`src/rtl/inv_share_arb_pkg.sv`:
```
// Shared state encodings and counter sizing for the inverter-bank arbiter.
// Latency: none (declarations only).
// Backpressure: not applicable.
package inv_share_arb_pkg;

  // Width of the settle down-counter; covers settle times 1..15.
  localparam int CNT_W = 4;

  typedef enum logic [1:0] {
    ST_IDLE  = 2'd0,
    ST_DRIVE = 2'd1,
    ST_DONE  = 2'd2
  } state_t;

endpackage

```
`src/rtl/inv_share_arb_rr_arb2.sv`:
```
// Two-way round-robin grant: favours the requester that was not served last.
// Latency: purely combinational.
// Backpressure: none; the caller decides when to act on the grant.
module rr_arb2
  import inv_share_arb_pkg::*;
(
  input  logic req0_i,
  input  logic req1_i,
  input  logic last_i,
  output logic vld_o,
  output logic gnt_o
);

  // A lone requester always wins; a tie goes to whoever was not served last.
  always_comb begin
    vld_o = req0_i | req1_i;
    if (req0_i && req1_i) begin
      gnt_o = ~last_i;
    end else begin
      gnt_o = req1_i;
    end
  end

endmodule

```
`src/rtl/inv_share_arb.sv`:
```
// Shares one external inverter bank between two REQ/ACK requesters and self-checks it.
// Latency: ACK and Y appear SETTLE edges after the grant edge; one IDLE cycle between jobs.
// Backpressure: ACK is held until the served requester drops REQ; the other requester waits in IDLE.
module inv_share_arb
  import inv_share_arb_pkg::*;
#(
  parameter int WIDTH  = 4,
  parameter int SETTLE = 2
) (
  input  logic             CLK,
  input  logic             RST,
  input  logic             REQ0,
  input  logic [WIDTH-1:0] D0,
  output logic             ACK0,
  output logic [WIDTH-1:0] Y0,
  input  logic             REQ1,
  input  logic [WIDTH-1:0] D1,
  output logic             ACK1,
  output logic [WIDTH-1:0] Y1,
  output logic [WIDTH-1:0] INV_A,
  input  logic [WIDTH-1:0] INV_Y,
  output logic             BUSY,
  output logic             ERR
);

  localparam logic [CNT_W-1:0] CNT_LOAD = CNT_W'(SETTLE - 1);

  state_t             state_q;
  logic [CNT_W-1:0]   cnt_q;
  logic [CNT_W-1:0]   cnt_d;
  logic               last_q;
  logic               gnt_q;
  logic [WIDTH-1:0]   inv_a_q;
  logic [WIDTH-1:0]   y0_q;
  logic [WIDTH-1:0]   y1_q;
  logic               ack0_q;
  logic               ack1_q;
  logic               err_q;

  logic               arb_vld;
  logic               arb_gnt;
  logic               req_g;
  logic               inv_bad;

  rr_arb2 u_arb (
    .req0_i (REQ0),
    .req1_i (REQ1),
    .last_i (last_q),
    .vld_o  (arb_vld),
    .gnt_o  (arb_gnt)
  );

  // Helper terms: counter decrement, the granted requester's REQ, and the bank self-check.
  always_comb begin
    cnt_d   = cnt_q - CNT_W'(1);
    req_g   = gnt_q ? REQ1 : REQ0;
    inv_bad = (INV_Y != ~inv_a_q);
  end

  // Transaction FSM with all outputs registered; reset aborts any job in flight.
  always_ff @(posedge CLK or posedge RST) begin
    if (RST) begin
      state_q <= ST_IDLE;
      cnt_q   <= '0;
      last_q  <= 1'b1;
      gnt_q   <= 1'b0;
      inv_a_q <= '0;
      y0_q    <= '0;
      y1_q    <= '0;
      ack0_q  <= 1'b0;
      ack1_q  <= 1'b0;
      err_q   <= 1'b0;
    end else begin
      case (state_q)
        ST_IDLE: begin
          if (arb_vld) begin
            gnt_q   <= arb_gnt;
            inv_a_q <= arb_gnt ? D1 : D0;
            cnt_q   <= CNT_LOAD;
            state_q <= ST_DRIVE;
          end
        end
        ST_DRIVE: begin
          if (cnt_q != '0) begin
            cnt_q <= cnt_d;
          end else begin
            if (gnt_q) begin
              y1_q   <= INV_Y;
              ack1_q <= 1'b1;
            end else begin
              y0_q   <= INV_Y;
              ack0_q <= 1'b1;
            end
            if (inv_bad) begin
              err_q <= 1'b1;
            end
            state_q <= ST_DONE;
          end
        end
        ST_DONE: begin
          if (!req_g) begin
            ack0_q  <= 1'b0;
            ack1_q  <= 1'b0;
            last_q  <= gnt_q;
            inv_a_q <= '0;
            state_q <= ST_IDLE;
          end
        end
        default: begin
          state_q <= ST_IDLE;
        end
      endcase
    end
  end

  // Drive ports straight from the registers.
  always_comb begin
    ACK0  = ack0_q;
    ACK1  = ack1_q;
    Y0    = y0_q;
    Y1    = y1_q;
    INV_A = inv_a_q;
    BUSY  = (state_q != ST_IDLE);
    ERR   = err_q;
  end

endmodule

```
`config.mk`:
```
export PLATFORM = asap7
export DESIGN_NAME = inv_share_arb
export DESIGN_NICKNAME = d
export VERILOG_FILES = /design/src/rtl/inv_share_arb_pkg.sv /design/src/rtl/inv_share_arb_rr_arb2.sv /design/src/rtl/inv_share_arb.sv
export SDC_FILE = /design/constraint.sdc
export NUM_CORES = 1
export LEC_CHECK = 0
export ABC_CLOCK_PERIOD_IN_PS = 190
export BUFFER_PORTS_ARGS = -buffer_cell BUFx2_ASAP7_75t_R
export CAP_MARGIN = 5
export CORE_AREA = 3 3 10.3 10.5
export CORNER = BC
export DETAILED_ROUTE_END_ITERATION = 7
export DIE_AREA = 0 0 13.3 13.5
export PLACE_DENSITY = 0.55
export REMOVE_ABC_BUFFERS = 1
export SETUP_SLACK_MARGIN = 50.0
export SLEW_MARGIN = 15
export SYNTH_ARGS = -nofsm -noshare
export SYNTH_HDL_FRONTEND = slang
export SYNTH_SLANG_ARGS = --single-unit
```
`constraint.sdc`:
```
# times in ps, capacitances in fF
create_clock -name CLK -period 190 [get_ports CLK]
set_input_delay 28.5 -clock CLK [delete_from_list [all_inputs] [get_ports CLK]]
set_output_delay 28.5 -clock CLK [all_outputs]
set_load 1 [all_outputs]
```
==> summary.txt, run 1 <==
Timing
  – Max-slew violations: 0
  – Setup ws final: 30.1 ps
  – Crit share post-route: 84.1%
  – Fin. Hold Viols: 0
  – Worst Skew: 2.54 ps
  – Worst slew pin tran: 52.2 ps
  – Max_slew headroom: 83.7%
  – RSZ-0062 raised after global routing: yes
  – Setup TNS: 0 ps
  – Fmax: 6.25 GHz
  – Setup violations, final: 0
  – Min Clock Period, post-route: 160 ps

Clocking
  – Hold buffer count at cts: 0
  – H-tree depth: 1
  – Clk sinks: 23
  – CTS Buffer Depth: 2
  – Clock Tree Root: BUFx2
  – CTS tree: built
  – Clk slew on worst S/H paths: 28 ps
  – CTS Buf Count: 3
  – Later-pin clock latency in the skew report: 35 ps

Placed design
  – Port Buf Inserts: 31
  – Dpl ws: 21.0 ps
  – Placed Cells: 233
  – Post-DP HPWL: 336 um
  – RePlAce Congestion: 0.499

Setup path
  – WP buf/inv: 2
  – Slowest-stage cell, CP: DFFASRHQNx1
  – CP top delay family: flip-flops
  – Setup Crit Path Kind: flip-flop to primary output
  – Peak fanout along the critical path: 3
  – Crit-path max cell delay: 48 ps
  – Worst path cell trace: BUFx3 > NAND2x1 > BUFx3
  – Startpoint Class: flip-flop
  – Critical Path Most Common Cell: BUFx3
  – Endpoint class of the critical path: primary output
  – CP required: 162 ps
  – Arrival time at the worst endpoint: 131 ps

Synth
  – Yosys reg bits: 23
  – Cells after Synth: 126
  – Yosys Warn Count: 1
  – Post-Syn Area: 18.0 um^2
  – Mapped Avg Cell Area: 0.143 um^2
  – Netlist cell types: 24
  – Part of the Yosys area used for sequential elements: 48.4%

Final layout
  – Final Non-Filler Cells: 262
  – N_diodes: 0
  – Area Overhead vs Synth: 42.5%
  – Fin nets: 227
  – Fin util: 50.5%
  – Fillcell total: 304
  – Share of cells above drive strength 1: 45.2%

Drt
  – Starting DRT DRC Count: 20
  – M2 WL: 168 um
  – # DRC: 0
  – DRT Wirelength: 433 um
  – Wire length on M4: 60 um
  – Post-DR vias/cell: 5.39
  – Initial DRT Pass Iterations: 3
  – Routed vias: 1413
  – Wire per inst: 1.65 um
  – Antenna-violating nets left: 0
  – M3 WL post-DR: 187 um

Floorplan
  – Core area: 50.8 um^2
  – Initial Util: 35.5%
  – Io pins: 32
  – Vertical die dimension: 13.5 um
  – Die width: 13.3 um
  – Std-Cell Rows: 26
  – Die area: 180 um^2

Global routing
  – Vias in the first global route: 1262
  – GR Overflow Total: 0
  – Pin count of the biggest net entering global routing: 24
  – Aggregate global-route resource usage: 2.86%
  – First-pass GRT wire length: 652 um

Run status
  – Outcome: finished, final reports clean

Run
  – Max Cap Viol: 0

Power and ir drop
  – Power Density: 40400 nW/um^2
  – Final Total Pwr: 1.04 mW
  – Worst vdd ir: 6.94 mV
  – Cell leakage power: 13.2 nW

Worst hold path
  – Hold/Removal Path Class: input pin to flip-flop
-- kinds of logic after synthesis --
logic type             Yosys count  synth area share, %
AO/OA/AOI/OAI                   38                 23.0
AND/OR/NAND/NOR                 32                 16.4
buffers and inverters           28                 8.41
flip-flops                      23                 48.4
XOR/XNOR                         4                 3.56
other                            1                0.243
-- registers in the layout, indices dropped and copies added, names as in the netlist --
name / cells
ACK1: 1
Y1: 4
last_q: 1
state_q: 2
gnt_q: 1
ACK0: 1
Y0: 4
INV_A: 4
cnt_q: 4
ERR: 1
-- layout by cell type, fill, tap and decap left out, drive strengths merged, types with 5 or more instances in the layout --
master and instances:
TIEHI 23, OA21 10, DFFASRHQN 23, OA211 5, NAND2 12, AO21 11
INV 24, NOR2 5, BUF 66
-- Yosys cell counts --
| cell | count | area, um^2 |
|---|---|---|
| AO22x1 | 4 | 0.525 |
| NAND3x1 | 1 | 0.160 |
| NAND2x1 | 12 | 1.05 |
| OR3x1 | 2 | 0.175 |
| AND4x1 | 1 | 0.102 |
| OR4x1 | 1 | 0.102 |
| XOR2x2 | 4 | 0.642 |
| DFFASRHQNx1 | 23 | 8.72 |
| OAI22x1 | 2 | 0.292 |
| INVx1 | 24 | 1.05 |
| BUFx6f | 2 | 0.292 |
| AO21x1 | 11 | 0.962 |
| AND2x2 | 4 | 0.350 |
| BUFx3 | 2 | 0.175 |
| AOI21x1 | 1 | 0.117 |
| OAI21x1 | 4 | 0.467 |
| AND3x1 | 3 | 0.262 |
| OA211x2 | 5 | 0.583 |
| NOR2x1 | 5 | 0.437 |
| AOI211x1 | 1 | 0.175 |
| TIEHIx1 | 1 | 0.0437 |
| OR2x2 | 1 | 0.0875 |
| OA21x2 | 10 | 1.02 |
| OR5x1 | 2 | 0.233 |
-- area by class of cell --
| class | count | area, um^2 | area share, % |
|---|---|---|---|
| timing repair buffer | 62 | 5.02 | 19.5 |
| tie | 23 | 1.01 | 3.92 |
| tap | 52 | 1.52 | 5.91 |
| inverter | 24 | 1.06 | 4.15 |
| clock buffer | 4 | 0.292 | 1.14 |
| multi-input combinational | 74 | 8.06 | 31.4 |
| sequential | 23 | 8.72 | 34.0 |
-- report_power, final --
part           switching, mW  internal, mW  leakage (nW)
Clock                 0.0548        0.0283         0.174
Sequential            0.0524         0.277          2.67
Combinational          0.260         0.365          10.3
Total                  0.367         0.670          13.2
-- path summary, 6_finish.rpt --
| path | cells after the start | slack (ps) | startpoint | to |
|---|---|---|---|---|
| worst min-delay path | 2 | 7 | INV_Y[1] | Y0[1] |
| worst min register to register | 2 | 48 | ERR | ERR |
| min in group asynchronous | 3 | 10 | RST | cnt_q[3] |
| max in group asynchronous | 3 | 150 | RST | last_q |
| worst max register to register | 3 | 33 | state_q[0] | Y0[1] |
| worst max-delay path | 3 | 30 | state_q[1] | BUSY |
-- stage by stage --
stage | hold WS [ps] | area, um^2
after floorplan | 31.0 | 18.5
after global placement | 38.5 | 22.8
after detailed placement | 39.2 | 22.8
after CTS | 6.73 | 24.6
after global routing | 5.62 | 25.7
final | 7.06 | 25.7
-- metal layers --
metal,up-vias,part of all wire [%],GRT usage [%]
M3,58,43,4.93
M7,-,0,0
M6,0,0,0
M1,559,-,-
M5,0,3.9,1.01
M4,18,14,2.27
M2,778,39,5.88
-- what timing repair did --
| action | 4_1_cts | 5_1_grt |
|---|---|---|
| resized for setup | 8 | 1 |
| pin swaps | 3 | 3 |
| setup buffers | 14 | 11 |
| endpoints found under the setup margin | 27 | 32 |
Power figures use the tool's default switching activity.
==> run 2: changes to the inputs <==
--- a/config.mk
+++ b/config.mk
@@ -5,14 +5,14 @@
 export SDC_FILE = /design/constraint.sdc
 export NUM_CORES = 1
 export LEC_CHECK = 0
-export ABC_CLOCK_PERIOD_IN_PS = 190
+export ABC_CLOCK_PERIOD_IN_PS = 140
 export BUFFER_PORTS_ARGS = -buffer_cell BUFx2_ASAP7_75t_R
 export CAP_MARGIN = 5
 export CORE_AREA = 3 3 10.3 10.5
 export CORNER = BC
 export DETAILED_ROUTE_END_ITERATION = 7
 export DIE_AREA = 0 0 13.3 13.5
-export PLACE_DENSITY = 0.55
+export PLACE_DENSITY = 0.57
 export REMOVE_ABC_BUFFERS = 1
 export SETUP_SLACK_MARGIN = 50.0
 export SLEW_MARGIN = 15
==> constraint.sdc (replaced) <==
# times in ps, capacitances in fF
create_clock -name CLK -period 140 [get_ports CLK]
set_input_delay 21 -clock CLK [delete_from_list [all_inputs] [get_ports CLK]]
set_output_delay 21 -clock CLK [all_outputs]
set_load 1 [all_outputs]
==> run 2 against run 1 <==
  * The run now ends with negative setup slack unresolved
  * Utilization up 3.8 points
  * Hold slack got worse by 1.4 ps
  * Clock power grew 34%
  * Routed wire length grew 2.5%
  * Final cell count up 8.0%
  * Total power up 48%
  * Combinational power grew 58%
  * First-iteration DRC count grew 130%
  * Sequential power increased by 33%
  * Final area rose by 7.6%
==> summary.txt, run 2 (synthesis gave the netlist of run 1 again) <==
Global routing
  – M2 Usage GRT: 5.76%
  – First-pass GRT wire length: 722 um
  – GR Layer Usage M3: 6.24%
  – Top Usage Layer GRT: M3
  – Pin count of the biggest net entering global routing: 21
  – Vias in the first global route: 1447
  – Aggregate global-route resource usage: 3.13%
  – GR Util M4: 2.38%
  – GR Overflow Total: 0

Drt
  – Routed vias: 1463
  – Initial DRT Pass Iterations: 2
  – Starting DRT DRC Count: 45
  – # DRC: 0
  – DRT Wirelength: 444 um
  – Antenna-violating nets left: 0
  – Post-DR vias/cell: 5.17
  – Wire per inst: 1.57 um

Timing
  – Setup ws final: -11.6 ps
  – Max-slew violations: 0
  – Fin. Hold Viols: 0
  – Min Clock Period, post-route: 152 ps
  – Setup TNS: -180 ps
  – Fmax: 6.60 GHz
  – Crit share post-route: 108%
  – Worst Skew: 3.24 ps
  – Max_slew headroom: 85.8%
  – Worst slew pin tran: 45.5 ps
  – RSZ-0062 raised after global routing: yes
  – Setup violations, final: 23

Run status
  – Outcome: finished, violations left
  – Failing checks: negative setup slack

Final layout
  – Register area: 8.72 um^2
  – Share of cells above drive strength 1: 48.5%
  – Fin util: 54.4%
  – Area Overhead vs Synth: 53.3%
  – Multi-input gate area: 7.80 um^2
  – Fillcell total: 277
  – Most common cell after layout, fill and taps aside: BUFx3
  – N_diodes: 0
  – Highest-count cells in the layout ignoring fill and taps: BUFx3 (57), BUFx2 (25), INVx1 (24)
  – Fin nets: 248
  – Final Instance Area: 27.6 um^2

Power and ir drop
  – Worst vdd ir: 8.17 mV
  – Cell leakage power: 15.3 nW
  – Power Density: 55700 nW/um^2
  – Final Total Pwr: 1.54 mW

Setup path
  – Setup Crit Path Kind: flip-flop to flip-flop
  – Endpoint class of the critical path: flip-flop
  – Startpoint Class: flip-flop
  – Reg-to-Reg Start: state_q[1]
  – CP top delay family: flip-flops
  – Worst R2R End: cnt_q[2]
  – WP buf/inv: 1
  – Crit-path max cell delay: 46 ps
  – Setup crit end: cnt_q[2]
  – Depth of the most critical reg-to-reg path: 4
  – Peak fanout along the critical path: 10
  – Reg-to-reg slack, setup: -12 ps
  – Arrival time at the worst endpoint: 176 ps
  – Levels on crit path: 4
  – CP required: 165 ps
  – Worst path cell trace: BUFx3 > OA211x2 > OR3x1 > OAI21x1
  – Slowest-stage cell, CP: DFFASRHQNx1
  – Critical path origin: state_q[1]

Placed design
  – Post-DP HPWL: 364 um
  – Port Buf Inserts: 31
  – Area after DPL: 24.2 um^2
  – Dpl ws: -7.51 ps
  – RePlAce Congestion: 0.511

Floorplan
  – Std-Cell Rows: 26
  – Die area: 180 um^2
  – Vertical die dimension: 13.5 um
  – Initial Util: 35.5%
  – Core area: 50.8 um^2
  – Io pins: 32
  – Die width: 13.3 um

Clocking
  – CTS Buf Count: 3
  – CTS tree: built
  – Clk sinks: 23
  – Later-pin clock latency in the skew report: 35 ps
  – H-tree depth: 1
  – Clk slew on worst S/H paths: 28 ps
  – Clock Tree Root: BUFx2
  – CTS Buffer Depth: 2

Worst hold path
  – Hold/Removal Path Class: input pin to flip-flop

Run
  – Max Cap Viol: 0
## run 2: cell types whose count changed in the layout (fill, tap and decap cells not counted), moves of 2 or more
cell and delta:
BUFx2 -9, OR5x1 +2, BUFx6f +5, AND3x1 +2
AND3x4 -2, BUFx3 +26, OR5x2 -2
## run 2: timing repair
action / 4_1_cts / 5_1_grt
pin swaps: 9 / 6
setup buffers: 21 / 5
hold endpoints to repair: 3 / 6
endpoints found under the setup margin: 39 / 39
gates resized for setup: 19 / 2
hold buffers: 2 / 4
## run 2: cell type report
type / instances / area share [%]
sequential: 23 / 31.6
multi-input combinational: 74 / 28.2
timing repair buffer: 83 / 26.2
tap: 52 / 5.49
inverter: 24 / 3.80
tie: 23 / 3.64
clock buffer: 4 / 1.06
## run 2: worst min path at each step
stage	end	cells past startpoint	slack (ps)	from
5_1_grt	gnt_q	3	4	REQ1
3_3_place_gp	cnt_q[0]	2	30	RST
2_1_floorplan	gnt_q	2	23	REQ1
3_5_place_dp	cnt_q[0]	2	30	RST
6_report	gnt_q	3	6	REQ1
4_1_cts	Y0[2]	2	0.03	INV_Y[2]
## run 2: through the flow
| stage | hold WS, ps | cells |
|---|---|---|
| after global routing | 4.25 | 283 |
| after global placement | 30.4 | 247 |
| after floorplan | 23.5 | 144 |
| final | 5.65 | 283 |
| after CTS | 0.0328 | 274 |
| after detailed placement | 30.4 | 247 |
## run 2: per-layer routing
layer	vias to the layer above	share of wire, %	wire length [um]
M6	0	0	0
M2	789	36	158
M1	601	-	-
M5	0	2.7	12
M3	56	48	212
M4	17	14	60
M7	-	0	0
## run 2: report_power, final
group	total (mW)	switching [mW]	internal [mW]
clock	0.111	0.0726	0.0384
sequential	0.440	0.0641	0.376
combinational	0.989	0.386	0.602
total	1.54	0.523	1.02
## run 2: worst min-delay path, cell delays in order
cell     delay, ps
BUFx2           16
OAI21x1         10
OAI22x1          7
==> run 3: changes to the inputs <==
--- a/config.mk
+++ b/config.mk
@@ -5,7 +5,7 @@
 export SDC_FILE = /design/constraint.sdc
 export NUM_CORES = 1
 export LEC_CHECK = 0
-export ABC_CLOCK_PERIOD_IN_PS = 140
+export ABC_CLOCK_PERIOD_IN_PS = 135
 export BUFFER_PORTS_ARGS = -buffer_cell BUFx2_ASAP7_75t_R
 export CAP_MARGIN = 5
 export CORE_AREA = 3 3 10.3 10.5
@@ -19,3 +19,4 @@
 export SYNTH_ARGS = -nofsm -noshare
 export SYNTH_HDL_FRONTEND = slang
 export SYNTH_SLANG_ARGS = --single-unit
+export TNS_END_PERCENT = 10
==> constraint.sdc (replaced) <==
# times in ps, capacitances in fF
create_clock -name CLK -period 135 [get_ports CLK]
set_input_delay 20.25 -clock CLK [delete_from_list [all_inputs] [get_ports CLK]]
set_output_delay 20.25 -clock CLK [all_outputs]
set_load 1 [all_outputs]
==> run 3 against run 2 <==
  * Final area shrank 6.5%
  * Largest cell class unchanged
  * Total power down 5.7%
  * The flow still finishes with violations (negative setup slack)
  * Largest power group unchanged
  * Sequential power increased by 9.3%
  * Combinational power fell by 14%
  * Final cell count fell by 7.1%
==> summary.txt, run 3 (synthesis gave the netlist of run 1 again) <==
Placed design
  – Post-DP HPWL: 364 um
  – Placed Cells: 247
  – Dpl ws: -12.9 ps
  – RePlAce Congestion: 0.512
  – Port Buf Inserts: 31

Floorplan
  – Io pins: 32
  – Core area: 50.8 um^2
  – Initial Util: 35.5%
  – Std-Cell Rows: 26
  – Vertical die dimension: 13.5 um
  – Die area: 180 um^2
  – Die width: 13.3 um

Timing
  – Crit share post-route: 113%
  – Setup TNS: -306 ps
  – Fmax: 6.58 GHz
  – Setup violations, final: 24
  – Worst Skew: 3.02 ps
  – Max-slew violations: 0
  – RSZ-0062 raised after global routing: yes
  – Worst slew pin tran: 45.4 ps
  – Max_slew headroom: 85.8%
  – Worst hold slack: 4.37 ps
  – Min Clock Period, post-route: 152 ps
  – Setup ws final: -17.1 ps
  – Fin. Hold Viols: 0

Setup path
  – Startpoint Class: flip-flop
  – Setup Crit Path Kind: flip-flop to flip-flop
  – Peak fanout along the critical path: 8
  – Reg-to-Reg Start: cnt_q[0]
  – Endpoint class of the critical path: flip-flop
  – Critical path origin: cnt_q[0]
  – CP required: 158 ps
  – Arrival time at the worst endpoint: 176 ps
  – Depth of the most critical reg-to-reg path: 5

Run status
  – Failing checks: negative setup slack
  – Outcome: finished, violations left

Global routing
  – Aggregate global-route resource usage: 2.95%
  – GR Overflow Total: 0
  – Vias in the first global route: 1357
  – Pin count of the biggest net entering global routing: 21
  – First-pass GRT wire length: 675 um

Final layout
  – Final Non-Filler Cells: 263
  – Most common cell after layout, fill and taps aside: BUFx3
  – Area Overhead vs Synth: 43.3%
  – Share of cells above drive strength 1: 45.5%
  – Fillcell total: 296
  – Highest-count cells in the layout ignoring fill and taps: BUFx3 (39), BUFx2 (25), DFFASRHQNx1 (23), TIEHIx1 (23), INVx1 (23)
  – Fin nets: 228
  – N_diodes: 0
  – Fin util: 50.8%

Clocking
  – CTS tree: built
  – Clk sinks: 23
  – CTS Buf Count: 3
  – CTS Buffer Depth: 2
  – Later-pin clock latency in the skew report: 35 ps
  – Clock Tree Root: BUFx2
  – Clk slew on worst S/H paths: 28 ps
  – H-tree depth: 1

Drt
  – DRT Wirelength: 429 um
  – Antenna-violating nets left: 0
  – Initial DRT Pass Iterations: 2
  – Post-DR vias/cell: 5.14
  – Starting DRT DRC Count: 33
  – Wire per inst: 1.63 um
  – # DRC: 0
  – Routed vias: 1351

Power and ir drop
  – Worst vdd ir: 8.97 mV
  – Cell leakage power: 13.7 nW
  – Power Density: 56200 nW/um^2

Worst hold path
  – Worst hold start: REQ1
  – Hold depth: 3
  – Hold/Removal Path Class: input pin to flip-flop

Run
  – Max Cap Viol: 0
==> run 3: routing by layer <==
metal  GRT usage, %  wire length, um  vias to the layer above
M7                0                0                        -
M6                0                0                        0
M5            0.766               11                        0
M4             2.51               63                       17
M3             5.77              204                       53
M2             5.41              150                      720
M1                -                -                      561
==> run 3: power by group <==
| part | switching, mW | internal, mW | total, mW |
|---|---|---|---|
| Combinational | 0.346 | 0.508 | 0.855 |
| Sequential | 0.0904 | 0.390 | 0.481 |
| Clock | 0.0764 | 0.0398 | 0.116 |
| Total | 0.513 | 0.938 | 1.45 |
==> run 3: repair_timing <==
item / CTS / global route
cloned: 0 / 0
setup endpoints to repair: 39 / 39
pin swaps: 12 / 5
hold buffers: 6 / 0
hold endpoints to repair: 9 / 0
setup buffers: 5 / 1
resized for setup: 18 / 3
==> run 3: layout make-up <==
cell class                      count  area, um^2  area share (%)
Clock buffer                        4       0.292            1.13
Inverter                           24        1.06            4.12
Multi-Input combinational cell     74        7.84            30.4
Sequential cell                    23        8.72            33.8
Tap cell                           52        1.52            5.87
Tie cell                           23        1.01            3.90
Timing Repair Buffer               63        5.38            20.8
==> run 3: path summary, 6_finish.rpt <==
path                             to  slack (ps)
min                           gnt_q           4
max reg2reg                   Y0[2]         -17
min reg2reg                    ACK0          39
max                           Y0[2]         -17
max in group asynchronous  INV_A[0]          81
min in group asynchronous  cnt_q[0]           7
==> run 3: stage by stage <==
stage                     total power [mW]  instance area [um^2]
after floorplan                      0.958                  18.5
after global placement                1.24                  24.2
after detailed placement              1.25                  24.2
after CTS                             1.45                  25.7
after global routing                  1.51                  25.8
final                                 1.45                  25.8
==> run 3: critical path, cell delays in order, from the launching register on <==
cell and delay (ps):
DFFASRHQNx1 50, NAND3x1 10, OR5x1 36, BUFx6f 17
NAND2x1 8, OA21x2 16
